`src/rtl/tp_mon_pkg.sv`:
```
// tp_mon_pkg: stretcher state type and default STRETCH/CNT_W constants shared by tp_event_monitor and tp_stretch_ch
package tp_mon_pkg;
  typedef enum logic {IDLE, HOLD} st_e;
  localparam int STRETCH_DEF = 16;
  localparam int CNT_W_DEF = 16;
endpackage

```
`src/rtl/tp_stretch_ch.sv`:
```
// tp_stretch_ch: one channel (clk, rst, evt, cnt_clr in; stretch, toggle, cnt, ovf out) with edge detect, retriggerable stretcher, toggle and saturating counter
module tp_stretch_ch
  import tp_mon_pkg::*;
#(
  parameter int STRETCH = STRETCH_DEF,
  parameter int CNT_W = CNT_W_DEF
) (
  input  logic             clk,
  input  logic             rst,
  input  logic             evt,
  input  logic             cnt_clr,
  output logic             stretch,
  output logic             toggle,
  output logic [CNT_W-1:0] cnt,
  output logic             ovf
);
  localparam int HW = $clog2(STRETCH);
  localparam logic [HW-1:0] RELOAD = HW'(STRETCH - 1);
  st_e state, state_n;
  logic [HW-1:0] hcnt, hcnt_n;
  logic evt_q, hit;
  assign hit = evt & ~evt_q;
  assign stretch = state == HOLD;
  always_comb begin
    state_n = hit ? HOLD : (state == HOLD && hcnt == '0) ? IDLE : state;
    hcnt_n = hit ? RELOAD : (state == HOLD && hcnt != '0) ? hcnt - 1'b1 : hcnt;
  end
  always_ff @(posedge clk) begin
    if (rst) begin
      state <= IDLE;
      hcnt <= '0;
      evt_q <= 1'b1;
      toggle <= 1'b0;
      cnt <= '0;
      ovf <= 1'b0;
    end else begin
      state <= state_n;
      hcnt <= hcnt_n;
      evt_q <= evt;
      toggle <= toggle ^ hit;
      if (cnt_clr) begin
        cnt <= '0;
        ovf <= 1'b0;
      end else if (hit) begin
        if (&cnt) ovf <= 1'b1;
        else cnt <= cnt + 1'b1;
      end
    end
  end
endmodule

```
`src/rtl/tp_event_monitor.sv`:
```
// tp_event_monitor: per-channel test-point conditioning (CLK, RST, EVT_IN, CNT_CLR, SEL in; TP_STRETCH, TP_TOGGLE, CNT_OUT, OVF out) with registered counter readout
module tp_event_monitor
  import tp_mon_pkg::*;
#(
  parameter int NCH = 8,
  parameter int STRETCH = STRETCH_DEF,
  parameter int CNT_W = CNT_W_DEF
) (
  input  logic                   CLK,
  input  logic                   RST,
  input  logic [NCH-1:0]         EVT_IN,
  input  logic                   CNT_CLR,
  input  logic [$clog2(NCH)-1:0] SEL,
  output logic [NCH-1:0]         TP_STRETCH,
  output logic [NCH-1:0]         TP_TOGGLE,
  output logic [CNT_W-1:0]       CNT_OUT,
  output logic                   OVF
);
  logic [CNT_W-1:0] cnt [NCH];
  logic [NCH-1:0] ovf;
  logic sel_ok;
  assign sel_ok = int'(SEL) < NCH;
  for (genvar i = 0; i < NCH; i++) begin : g_ch
    tp_stretch_ch #(.STRETCH(STRETCH), .CNT_W(CNT_W)) u_ch (
      .clk(CLK),
      .rst(RST),
      .evt(EVT_IN[i]),
      .cnt_clr(CNT_CLR),
      .stretch(TP_STRETCH[i]),
      .toggle(TP_TOGGLE[i]),
      .cnt(cnt[i]),
      .ovf(ovf[i])
    );
  end
  always_ff @(posedge CLK) begin
    if (RST) begin
      CNT_OUT <= '0;
      OVF <= 1'b0;
    end else begin
      CNT_OUT <= sel_ok ? cnt[SEL] : '0;
      OVF <= sel_ok && ovf[SEL];
    end
  end
endmodule

```
`config.mk`:
```
export PLATFORM = ihp-sg13g2
export DESIGN_NAME = tp_event_monitor
export DESIGN_NICKNAME = d
export VERILOG_FILES = /design/src/rtl/tp_mon_pkg.sv /design/src/rtl/tp_stretch_ch.sv /design/src/rtl/tp_event_monitor.sv
export SDC_FILE = /design/constraint.sdc
export NUM_CORES = 1
export LEC_CHECK = 0
export ABC_CLOCK_PERIOD_IN_PS = 2060
export BUFFER_PORTS_ARGS = -buffer_cell sg13g2_buf_2
export CORE_ASPECT_RATIO = 1.2
export CORE_MARGIN = 22
export CORE_UTILIZATION = 46
export DETAILED_ROUTE_END_ITERATION = 16
export GPL_TIMING_DRIVEN = 0
export PLACE_DENSITY_LB_ADDON = 0.2
export SLEW_MARGIN = 20
export SYNTH_ARGS = -nofsm -noshare
export SYNTH_HDL_FRONTEND = slang
export SYNTH_SLANG_ARGS = --single-unit
```
`constraint.sdc`:
```
create_clock -name CLK -period 2.06 [get_ports CLK]
set_input_delay 0 -clock CLK [delete_from_list [all_inputs] [get_ports CLK]]
set_output_delay 0 -clock CLK [all_outputs]
set_load 0.02 [all_outputs]
```
* After elaboration in Yosys (flattened, before gate mapping)
Cells that the tools add are included.
** Word-level totals
- Output and inout port bits :: 33
- Memories :: 0
- Bits in registers :: 209
- ROM bits :: 0
- Bits in writable memories :: 0
- Input bits :: 14
- Logic and storage cells :: 211
- Bits in latches :: 0
** Operators by class
- Bitwise gates (word level) :: 33
- Equal/unequal tests :: 0
- Reductions and logical operators :: 73
- $add $sub $neg :: 16
- Divide/modulo/power cells :: 0
- $lt $le $gt $ge :: 2
- Shifts and indexed selects :: 0
- Mux-type cells :: 37
- Multiply operators :: 0
** Operator list (count)
- 17-bit AND reduction :: 8
- 16-bit by 1-bit adder with 16-bit output, second input constant :: 8
- 16-bit AND reduction :: 8
- 4-bit 2-to-1 mux :: 16
- 16-bit binary-select mux with 3-bit select :: 1
- 4-bit zero test :: 8
- 16-bit 2-to-1 mux :: 2
- 2-bit nonzero test :: 16
- 4-bit nonzero test :: 8
- 4-bit by 1-bit subtractor with 4-bit output, second input constant :: 8
- 1-bit 2-to-1 mux :: 17
- 1-bit logical AND :: 16
- 1-bit NOT :: 16
- 2-bit AND reduction :: 8
- 1-bit bitwise AND :: 8
- 1-bit bitwise XOR :: 8
- 4-bit >= comparator, second input constant :: 1
- 3-bit by 4-bit < comparator with 1-bit output, second input constant :: 1
- 3-bit NOT with 4-bit output :: 1
- 1-bit binary-select mux with 3-bit select :: 1
- 2-bit OR reduction :: 1

* Logic depth before layout (Yosys ltp)
Gate-level depths: netlist of the first run.
- Word-level depth :: 4
- Depth in mapped cells :: 7
- Gate-level depth less buffers :: 4

* Hierarchy
Synthesis of the first run repeated with hierarchy kept, for this count alone.
** Second synthesis, totals
- Cells, all modules :: 1205
- Area, all modules :: 21215.8 um^2
** Modules (own cells, without submodules)
- tp_stretch_ch :: area each 2266.2 um^2, times used 8, cells an instance 136, sequential area each 1175.7 um^2
- tp_event_monitor :: area each 3086.3 um^2, times used 1, cells an instance 117, sequential area each 832.8 um^2

* Worst setup path after synthesis of the first run
Ideal clock, no wire load.
- Path kind :: register -> register
- Start point :: register g_ch[1].u_ch.cnt[1]
- End point :: register g_ch[1].u_ch.cnt[11]
- Slack :: 0.883 ns
- Setup time :: 0.122 ns
- Period minus slack after synthesis :: 1.177 ns
- Buffers on the path :: 2
- Required time :: 1.938 ns
- Data arrival time :: 1.055 ns
- Cell stages (with the launch flop) :: 7
- Cell sequence :: dfrbpq_1 buf_1 nand3_1 or3_1 buf_1 nor4_1 mux2_1
** Between the ends
- Longest elaborated chain between the ends :: 3
- Elaborated cells between the ends (all ways) :: 4
- Those cells by class :: add/sub: 1; bitwise: 1; reduce/logical: 2
** Ends and longest elaborated chain
- start: declaration :: RTL line tp_stretch_ch.sv:14 : output logic [CNT_W-1:0] cnt,
- start signal: assignment :: RTL line tp_stretch_ch.sv:46 : else cnt <= cnt + 1'b1;
- parallel branches: the longest is 3 deep, another holds 16-bit by 1-bit adder with 16-bit output
Several ways; the timed one is not identified.
A chain may end at the register's enable or synchronous reset.

* Worst setup path after layout of the first run
- Start point :: register g_ch[2].u_ch.cnt[6]
- End point :: register g_ch[2].u_ch.cnt[2]
** Between the ends
- Longest elaborated chain between the ends :: 3
** Ends and longest elaborated chain
- start: declaration :: RTL line tp_stretch_ch.sv:14
- start signal: assignment :: RTL line tp_stretch_ch.sv:46
- 16-bit AND reduction :: RTL line tp_stretch_ch.sv:45 : if (&cnt) ovf <= 1'b1;
- 1-bit NOT (no source line)
- 2-bit AND reduction (no source line)
No other way between the ends.

==> results of run 1 <==
## logic make-up after synthesis
family / synth area share (%)
AO/OA/AOI/OAI: 9.33
multiplexers: 10.0
flip-flops: 49.4
other: 0.0350
buffers and inverters: 5.80
XOR/XNOR: 1.12
AND/OR/NAND/NOR: 24.3
## per-stage QoR
stage / util [%] / area [um2]
floorplan: - / 22200
global placement: 50.7 / 22600
detailed placement: 51.3 / 22900
CTS: 54.9 / 24500
global route: 54.9 / 24500
finish: 54.9 / 24500
## state kept, by name, summed over array words and instances (netlist names)
| name | cells |
|---|---|
| g_ch.u_ch.cnt | 128 |
| g_ch.u_ch.hcnt | 32 |
| CNT_OUT | 16 |
| g_ch.u_ch.evt_q | 8 |
| g_ch.u_ch.ovf | 8 |
| g_ch.u_ch.stretch | 8 |
| g_ch.u_ch.toggle | 8 |
| OVF | 1 |
## layout make-up
class	count	area share [%]
sequential	209	41.8
timing repair buffer	91	3.31
antenna	1	0.0222
tie	209	6.20
clock inverter	1	0.0222
multi-input combinational	835	37.9
clock buffer	34	5.86
buffer	111	3.48
inverter	64	1.42
## layer usage
layer	global-route usage, %	up-vias	wire length, um
Metal1	-	4938	-
Metal2	22.4	4322	23400
Metal3	13.4	269	18700
Metal4	0.173	11	1840
Metal5	0	-	30
## worst reg2reg max path, delay by kind of cell (launching register included)
family | cells | stage delay (ps)
compound gates | 1 | 130
buf+inv | 1 | 90
flops | 1 | 210
simple gates | 3 | 920
## power breakdown
part / switching [mW] / total (mW) / internal, mW
sequential: 0.0302 / 5.60 / 5.57
clock: 1.20 / 3.41 / 2.21
combinational: 0.250 / 0.436 / 0.186
## cell usage after synthesis (all sizes together)
cell type,instances
or4,6
buf,111
a21oi,149
a221oi,5
or2,14
mux4,34
nor2,93
nand2b,29
and3,11
tiehi,1
and2,48
nor4,32
mux2,43
a22oi,1
nand3,36
nand4,31
nor2b,35
and4,17
dfrbpq,209
o21ai,52
a21o,2
nand3b,11
nor3,89
or3,19
nand2,62
inv,64
xnor2,16
## final timing paths
path	startpoint	to	slack, ps	depth (start not counted)
worst max register to register	g_ch[2].u_ch.cnt[6]	g_ch[2].u_ch.cnt[2]	560	5
worst max-delay path	g_ch[2].u_ch.cnt[6]	g_ch[2].u_ch.cnt[2]	560	5
worst min-delay path	SEL[1]	OVF	40	3
worst min register to register	g_ch[7].u_ch.ovf	g_ch[7].u_ch.ovf	290	2
## cell usage in the layout (no fill, tap or decap), drive strengths merged
master       instances
and2                48
buf                228
nand4               31
nand3b              11
a21oi              149
mux2                43
nand2               62
a221oi               5
nor2                93
inv                 65
nor2b               35
nor4                32
nor3                89
or4                  6
tiehi              209
and3                11
or3                 19
o21ai               52
nand2b              29
dfrbpq             209
dlygate4sd3          8
antennanp            1
mux4                34
or2                 14
xnor2               16
a21o                 2
nand3               36
and4                17
a22oi                1
==> run_results.csv, run 1 <==
group,metric,value,unit
timing,fin_skew,9.52,ps
cts,htreeDepth,2,
cts,clockBufferDepth,3,
setup_path,path_buf_inv,1,
synth,synth_area,20700,um2
setup_path,endpoint_kind,"flop",
timing,fin_ws,564,ps
floorplanning,io_pins,47,
global_routing,grt_max_degree,9,
finish,multiInputGateArea,9270,um2
cts,cts_tree,"built",
routing,wl_per_cell,28.3,um
setup_path,crit_arrival,1660,ps
pwr,ir_drop,9.08,mV
timing,worstMarginPinSlew,460,ps
floorplanning,die_height,276,um
synth,synth_seq_cells,209,
cts,cts.repair.resized,0,
finish,fillers,2467,
floorplanning,dieWidth,238,um
routing,drt_first_pass_iters,4,
synth,synthCells,1220,
routing,vias,9540,
global_routing,grt_pass1_wl,66300,um
routing,drt_iter0_markers,518,
finish,instances_no_fill,1555,
synth,syn_avg_cell_area,17.0,um2
placement,pre_cts_ws,471,ps
synth,ys_types,32,
global_routing,overflow,0,
synth,seq_area_frac_synth,49.4,%
timing,finalCritPeriodShare,72.6,%
routing,ant_nets,0,
synth,synth.largest_area_cell,"dfrbpq_1",
timing,timing.hold.ws,39.1,ps
floorplanning,core,44600,um2
setup_path,cp-start-kind,"flop",
timing,drv_slew,0,
timing,hold_viol_final,0,
routing,wl,44000,um
setup_path,cp_slowest_cell,"nor4_2",
pwr,leakage,1360,nW
timing,tns,0,ps
synth,yosys_warnings,1,
timing,rsz0062_at_grt,"false",
flow_run,maxCapViolCount,0,
cts,worstSkewPairLatency,310,ps
cts,cts_buffers,32,
timing,max_freq,668,MHz
hold_path,hold_class,"input port to flop",
cts,clock_sinks,209,
cts,clk_pin_slew,30,ps
timing,fin_crit,1500,ps
status,status,"complete, no violations",
placement,dp.cells,1511,
floorplanning,num_tap_cells,0,
placement,port_buffers,42,
placement,place.gp.congestion,0.498,
finish,drive_gt1_share,5.92,%
cts,cts_setup_buffers,0,
routing,drc,0,
timing,drv_fanout,0,
setup_path,slowest_delay,410,ps
cts,holdBufCountCts,8,
finish,seqCellArea,10200,um2
timing,slew_headroom,81.7,%
floorplanning,start_util,46.4,%
pwr,p_per_area,386,nW/um2
cts,cts_root_buffer,"buf_8",
timing,setup_violations,0,
synth,synth_top_cells_by_area,"dfrbpq_1, a21oi_1, mux4_1",
routing,vias_per_cell,6.14,
floorplanning,die-area,65700,um2
pwr,power,9.44,mW
placement,dp_hpwl,34800,um
setup_path,cp_data_required_time,2230,ps
setup_path,critPathKind,"flop to flop",
global_routing,antenna_found_initial,1,
floorplanning,num_rows,61,
setup_path,path_cells,"buf_16 -> nand3_1 -> nor4_2 -> nand4_1 -> a21oi_1",
global_routing,grt_pass1_vias,9345,
finish,area_delta_synth_final,18.2,%
finish,nets,1567,
global_routing,track_usage,8.75,%
setup_path,cp_max_fo,8,
setup_path,cpLargestDelayFamily,"simple AND/OR/NAND/NOR gates",
synth,synth_top_area_share,49.4,%
No activity file was read; power rests on OpenSTA's default activity.
==> inputs of run 2 (changes only) <==
--- a/config.mk
+++ b/config.mk
@@ -5,7 +5,7 @@
 export SDC_FILE = /design/constraint.sdc
 export NUM_CORES = 1
 export LEC_CHECK = 0
-export ABC_CLOCK_PERIOD_IN_PS = 2060
+export ABC_CLOCK_PERIOD_IN_PS = 1200
 export BUFFER_PORTS_ARGS = -buffer_cell sg13g2_buf_2
 export CORE_ASPECT_RATIO = 1.2
 export CORE_MARGIN = 22
==> constraint.sdc (replaced) <==
create_clock -name CLK -period 1.2 [get_ports CLK]
set_input_delay 0 -clock CLK [delete_from_list [all_inputs] [get_ports CLK]]
set_output_delay 0 -clock CLK [all_outputs]
set_load 0.02 [all_outputs]
==> run 2 against run 1 <==
  * The flow now finishes with violations (setup timing)
  * Routed wire length grew 4.5%
  * Fmax grew 24%
  * Count of clock-buffer cells in the layout is the same
  * Via count grew 4.8%
  * Sequential share of layout area shrank 1.5 points
  * Setup slack lost 570 ps
  * First-iteration DRC count grew 27%
  * Combinational power grew 73%
  * Highest routed layer unchanged
==> run_results.csv, run 2 (same netlist as run 1, synthesis figures left out) <==
group,metric,value,unit
status,status,"finished with violations",
status,violations,"setup timing",
setup_path,endpoint_kind,"flop",
cts,clockBufferDepth,3,
setup_path,slowest_delay,250,ps
timing,drv_fanout,0,
global_routing,antenna_found_initial,1,
cts,cts_root_buffer,"buf_8",
global_routing,grt_max_degree,9,
setup_path,cp_data_required_time,1390,ps
global_routing,overflow,0,
cts,worstSkewPairLatency,310,ps
finish,area_delta_synth_final,23.5,%
pwr,p_per_area,635,nW/um2
hold_path,hold_class,"input port to flop",
timing,fin_skew,9.39,ps
pwr,leakage,1310,nW
global_routing,grt_pass1_wl,67600,um
cts,cts_buffers,32,
finish,antenna_cells,0,
timing,rsz0062_at_grt,"true",
pwr,power,16.2,mW
floorplanning,num_tap_cells,0,
floorplanning,num_rows,61,
finish,nets,1638,
setup_path,crit_arrival,1390,ps
routing,vias,9995,
pwr,power.internal,13.7,mW
cts,cts_tree,"built",
finish,layout_common_cells,"tiehi, dfrbpq_1, buf_1",
flow_run,maxCapViolCount,0,
global_routing,grt_pass1_vias,9534,
floorplanning,io_pins,47,
placement,dp.cells,1511,
pwr,power_frac_seq,59.2,%
cts,clock_sinks,209,
floorplanning,die-area,65700,um2
placement,pre_cts_ws,-389,ps
setup_path,critPathKind,"flop to flop",
finish,largest_reg_flops,128,
finish,fillers,2393,
setup_path,cp_max_fo,4,
timing,worstMarginPinSlew,325,ps
global_routing,track_usage,8.90,%
placement,dp_hpwl,34800,um
routing,wl,46000,um
routing,wl_per_cell,28.3,um
setup_path,cp_slowest_cell,"or4_1",
pwr,ir_drop,16.4,mV
placement,port_buffers,42,
floorplanning,die_height,276,um
timing,drv_slew,0,
finish,top_register,"g_ch.u_ch.cnt",
timing,setup_violations,1,
routing,drt_first_pass_iters,4,
floorplanning,dieWidth,238,um
routing,drt_iter0_markers,657,
routing,vias_per_cell,6.15,
cts,clk_pin_slew,30,ps
cts,htreeDepth,2,
floorplanning,core,44600,um2
timing,slew_headroom,87.0,%
placement,place_area,22900,um2
timing,fin_crit,1210,ps
routing,ant_nets,0,
finish,top_regs,"g_ch.u_ch.cnt (128), g_ch.u_ch.hcnt (32), CNT_OUT (16)",
timing,hold_viol_final,0,
setup_path,cp-start-kind,"flop",
setup_path,cpLargestDelayFamily,"simple AND/OR/NAND/NOR gates",
finish,layout_commonest_cell,"tiehi",
finish,drive_gt1_share,14.2,%
pwr,switchingPower,2.56,mW
timing,tns,-5.49,ps
timing,finalCritPeriodShare,100,%
routing,drc,0,
timing,max_freq,830,MHz
floorplanning,start_util,46.4,%
pwr,power.share.clock,36.2,%
finish,design_area,25600,um2
pwr,power_switching_share,15.8,%
pwr,pwr-share-comb,4.6,%
finish,instances_no_fill,1625,
setup_path,path_cells,"nand3b_1 -> buf_2 -> or4_1 -> buf_8 -> nor4_2 -> mux2_1",
placement,place.gp.congestion,0.498,
timing,fin_ws,-5.49,ps
setup_path,path_buf_inv,2,
[run 2: worst paths after layout]
check	slack (ps)	start	endpoint	depth (start not counted)
setup / recovery	-5	g_ch[4].u_ch.evt_q	g_ch[4].u_ch.cnt[10]	6
hold reg to reg	290	g_ch[7].u_ch.ovf	g_ch[7].u_ch.ovf	2
hold / removal	50	SEL[1]	OVF	3
setup reg to reg	-5	g_ch[4].u_ch.evt_q	g_ch[4].u_ch.cnt[10]	6
[run 2: repair_timing]
action	in CTS	in global routing
hold buffers	8	0
hold endpoints to repair	19	0
cloned	0	0
setup endpoints to repair	91	106
setup buffers	38	56
pin swaps	20	45
resized for setup	53	80
[run 2: worst min-delay path: cells and delay by family]
kind / cells / cell delay (ps)
buffers and inverters: 1 / 130
AND/OR/NAND/NOR: 1 / 110
AO/OA/AOI/OAI: 1 / 70
[run 2: final cells by class]
type	instances	area [um2]	share of cell area, %
Clock buffer	34	1430	5.60
Clock inverter	1	5.44	0.0213
Sequential cell	209	10300	40.3
Buffer	88	686	2.68
Inverter	64	348	1.36
Multi-Input combinational cell	835	9550	37.3
Timing Repair Buffer	185	1740	6.81
Tie cell	209	1520	5.93
[run 2: per-stage QoR]
step	hold WS [ps]	util (%)
2_1_floorplan	109	-
3_3_place_gp	188	50.7
3_5_place_dp	192	51.3
4_1_cts	32.0	56.0
5_1_grt	37.0	57.4
6_report	49.3	57.4
[run 2: per-layer routing]
| metal | global-route usage [%] | part of all wire [%] | vias to the layer above | routed length (um) |
|---|---|---|---|---|
| Metal5 | 0 | 0.0087 | - | 4 |
| Metal4 | 0.246 | 5.4 | 4 | 2460 |
| Metal3 | 13.6 | 42 | 352 | 19300 |
| Metal2 | 22.8 | 53 | 4554 | 24200 |
| Metal1 | - | - | 5085 | - |
[run 2: power groups by stage]
| stage | Clock [mW] | Combinational (mW) | Sequential, mW |
|---|---|---|---|
| floorplan | 0 | 0.505 | 9.67 |
| global placement | 0 | 0.674 | 9.68 |
| detailed placement | 0 | 0.724 | 9.69 |
| CTS | 5.91 | 0.744 | 9.61 |
| global route | 6.15 | 0.828 | 9.62 |
| finish | 5.87 | 0.753 | 9.62 |
==> inputs of run 3 (changes only) <==
--- a/config.mk
+++ b/config.mk
@@ -5,6 +5,7 @@
 export SDC_FILE = /design/constraint.sdc
 export NUM_CORES = 1
 export LEC_CHECK = 0
+export ABC_AREA = 1
 export ABC_CLOCK_PERIOD_IN_PS = 1200
 export BUFFER_PORTS_ARGS = -buffer_cell sg13g2_buf_2
 export CORE_ASPECT_RATIO = 1.2
@@ -16,4 +17,6 @@
 export SLEW_MARGIN = 20
 export SYNTH_ARGS = -nofsm -noshare
 export SYNTH_HDL_FRONTEND = slang
+export SYNTH_HIERARCHICAL = 1
 export SYNTH_SLANG_ARGS = --single-unit
+export TNS_END_PERCENT = 50
==> run 3 against run 2 <==
  * Critical path type unchanged
  * Area after synthesis is 11% higher
  * Die area is 9.2% higher
  * Utilization is 4.5 points higher
  * Setup slack worse by 550 ps
  * The run still ends with setup timing unresolved
  * Highest routed layer is now Metal4
  * Combinational power is 54% higher
  * Power is 3.2% higher
  * Routed wire length is 10% higher
  * Sequential share of layout area is 6.6 points lower
  * Design area is 19% higher
  * Global-route usage is 0.30 points higher
  * Via count is 26% higher
==> run_results.csv, run 3 <==
group,metric,value,unit
routing,wl_metal4,3930,um
synth,synth_seq_cells,209,
floorplanning,die-area,71700,um2
setup_path,path_common_cell,"buf_1",
setup_path,crit_arrival,1940,ps
setup_path,critPathKind,"flop to flop",
routing,wl_per_cell,22.3,um
finish,design_area,30500,um2
synth,synth_top_cells_by_area,"dfrbpq_1, nand3_1, nand2_1",
cts,clockBufferDepth,3,
hold_path,whs_path_depth,6,
timing,drv_fanout,0,
timing,fin_skew,7.67,ps
timing,tns,-57770,ps
finish,area_delta_synth_final,32.6,%
finish,final_util,61.9,%
synth,yosysMostFrequentCell,"nand2_1",
floorplanning,die_height,289,um
finish,layout_common_cells,"buf_1, nand3_1, nand2_1",
floorplanning,io_pins,47,
setup_path,cpLargestDelayFamily,"simple AND/OR/NAND/NOR gates",
floorplanning,start_util,46.6,%
floorplanning,num_rows,64,
setup_path,rr_worst_depth,15,
global_routing,grt_pass1_vias,12300,
pwr,p_per_area,549,nW/um2
synth,synthFlopType,"dfrbpq_1",
routing,vias,12600,
floorplanning,dieWidth,248,um
cts,cts_root_buffer,"buf_8",
timing,setup_violations,136,
finish,antenna_cells,0,
routing,drt_first_pass_iters,4,
finish,top_regs,"g_ch.u_ch/cnt (128), g_ch.u_ch/hcnt (32), CNT_OUT (16)",
finish,nets,2293,
timing,max_freq,571,MHz
placement,dp.cells,1987,
setup_path,cp_data_required_time,1380,ps
synth,synth_top_area_share,44.5,%
synth,seq_area_frac_synth,44.5,%
synth,ys_types,24,
routing,wl_metal2,27700,um
setup_path,path_buf_inv,7,
placement,place.gp.congestion,0.475,
hold_path,hold_class,"input port to flop",
pwr,leakage,1360,nW
timing,fin_ws,-551,ps
setup_path,slowest_delay,190,ps
flow_run,maxCapViolCount,0,
global_routing,track_usage,9.20,%
cts,cts_buffers,32,
global_routing,overflow,0,
synth,syn_avg_cell_area,13.9,um2
finish,instances_no_fill,2280,
timing,rsz0062_at_grt,"true",
setup_path,cp_slowest_cell,"dfrbpq_2",
finish,largest_reg_flops,128,
timing,fin_crit,1750,ps
timing,drv_slew,0,
finish,drive_gt1_share,16.9,%
synth,synth_commonest_cells,"nand2_1, nand3_1, inv_1",
floorplanning,core,49400,um2
global_routing,grt_max_degree,9,
routing,ant_nets,0,
placement,port_buffers,43,
timing,slew_headroom,82.9,%
timing,worstMarginPinSlew,428,ps
routing,vias_per_cell,5.53,
cts,clock_sinks,209,
setup_path,path_cells,"nand2_2 -> nor3_2 -> nand4_1 -> nor3_2 -> buf_1 -> nand3_1 -> nor3_2 -> buf_1 -> buf_1 -> buf_1 -> buf_1 -> buf_1 -> buf_1 -> nand3_1 -> a21oi_1",
global_routing,grt_pass1_wl,78900,um
cts,worstSkewPairLatency,310,ps
finish,top_register,"g_ch.u_ch/cnt",
cts,cts_tree,"built",
synth,synthCells,1660,
setup_path,rrSetupSlack,-550,ps
timing,finalCritPeriodShare,146,%
routing,drc,0,
routing,metal3_length,19200,um
synth,synth.largest_area_cell,"dfrbpq_1",
cts,htreeDepth,2,
status,violations,"setup timing",
synth,yosys_warnings,11,
synth,synth_area,23000,um2
placement,pre_cts_ws,-950,ps
setup_path,endpoint_kind,"flop",
cts,clk_pin_slew,30,ps
status,status,"finished with violations",
routing,wl,50800,um
pwr,power,16.8,mW
setup_path,cp-start-kind,"flop",
setup_path,cp.depth,15,
pwr,ir_drop,13.9,mV
routing,drt_iter0_markers,669,
timing,hold_viol_final,0,
placement,place_area,25700,um2
floorplanning,num_tap_cells,0,
finish,layout_commonest_cell,"buf_1",
placement,dp_hpwl,34800,um
timing,timing.hold.ws,79.1,ps
setup_path,cp_max_fo,2,
global_routing,antenna_found_initial,0,
## run 3: changes by cell type in the layout (fill, tap and decap cells not counted), moves of 59 or more
cell,previous run,this run
buf_1,161,293
xnor2_1,16,80
nand2_1,60,233
nand2b_1,28,87
nand3_1,36,237
inv_1,65,202
## run 3: worst register-to-register path: stages, from the launching register on
cell      delay (ps)
dfrbpq_2         190
nand2_2           70
nor3_2           110
nand4_1          160
nor3_2           130
buf_1            110
nand3_1          150
nor3_2           130
buf_1            100
buf_1             60
buf_1             70
buf_1             60
buf_1             60
buf_1             60
nand3_1           80
a21oi_1           90
## run 3: repair_timing
action                                 in CTS  in global routing
pin swaps                                  83                102
endpoints found under the hold margin       9                  0
setup endpoints to repair                 141                160
setup buffers                             272                 49
hold buffers                                9                  0
gates resized for setup                   129                 80
## run 3: layout make-up
| cell class | instances | area [um2] |
|---|---|---|
| fillers | 2581 | 18800 |
| multi-input cells | 1153 | 10900 |
| flip-flops and latches | 209 | 10300 |
| repair buffers | 385 | 3880 |
| tie cells | 209 | 1520 |
| clock buffers | 34 | 1430 |
| plain buffers | 74 | 1270 |
| inverters | 215 | 1210 |
| clock inverters | 1 | 5.44 |
## run 3: where the power goes
part	switching, mW	total (mW)	internal, mW
combinational	0.689	1.16	0.475
clock	2.07	5.87	3.80
sequential	0.0819	9.73	9.65
## run 3: cell families (layout without fill, tap and decap cells)
logic type	count (synthesis)	in the layout	synth area share, %
AO/OA/AOI/OAI	176	176	6.94
XOR/XNOR	80	80	5.04
buffers and inverters	289	709	9.58
flip-flops	209	209	44.5
other	9	209	0.284
AND/OR/NAND/NOR	897	897	33.7
## run 3: path summary, 6_finish.rpt
path	from	to
max reg2reg	g_ch[5].u_ch/cnt[1]	g_ch[5].u_ch/cnt[13]
min reg2reg	g_ch[4].u_ch/ovf	g_ch[4].u_ch/ovf
max	g_ch[5].u_ch/cnt[1]	g_ch[5].u_ch/cnt[13]
min	SEL[0]	OVF
## run 3: metal layers
| layer | vias to the layer above | part of all wire, % | global-route usage [%] |
|---|---|---|---|
| Metal5 | - | 0 | 0 |
| Metal4 | 0 | 7.7 | 1.03 |
| Metal3 | 521 | 38 | 12.7 |
| Metal2 | 5581 | 55 | 24.5 |
| Metal1 | 6498 | - | - |
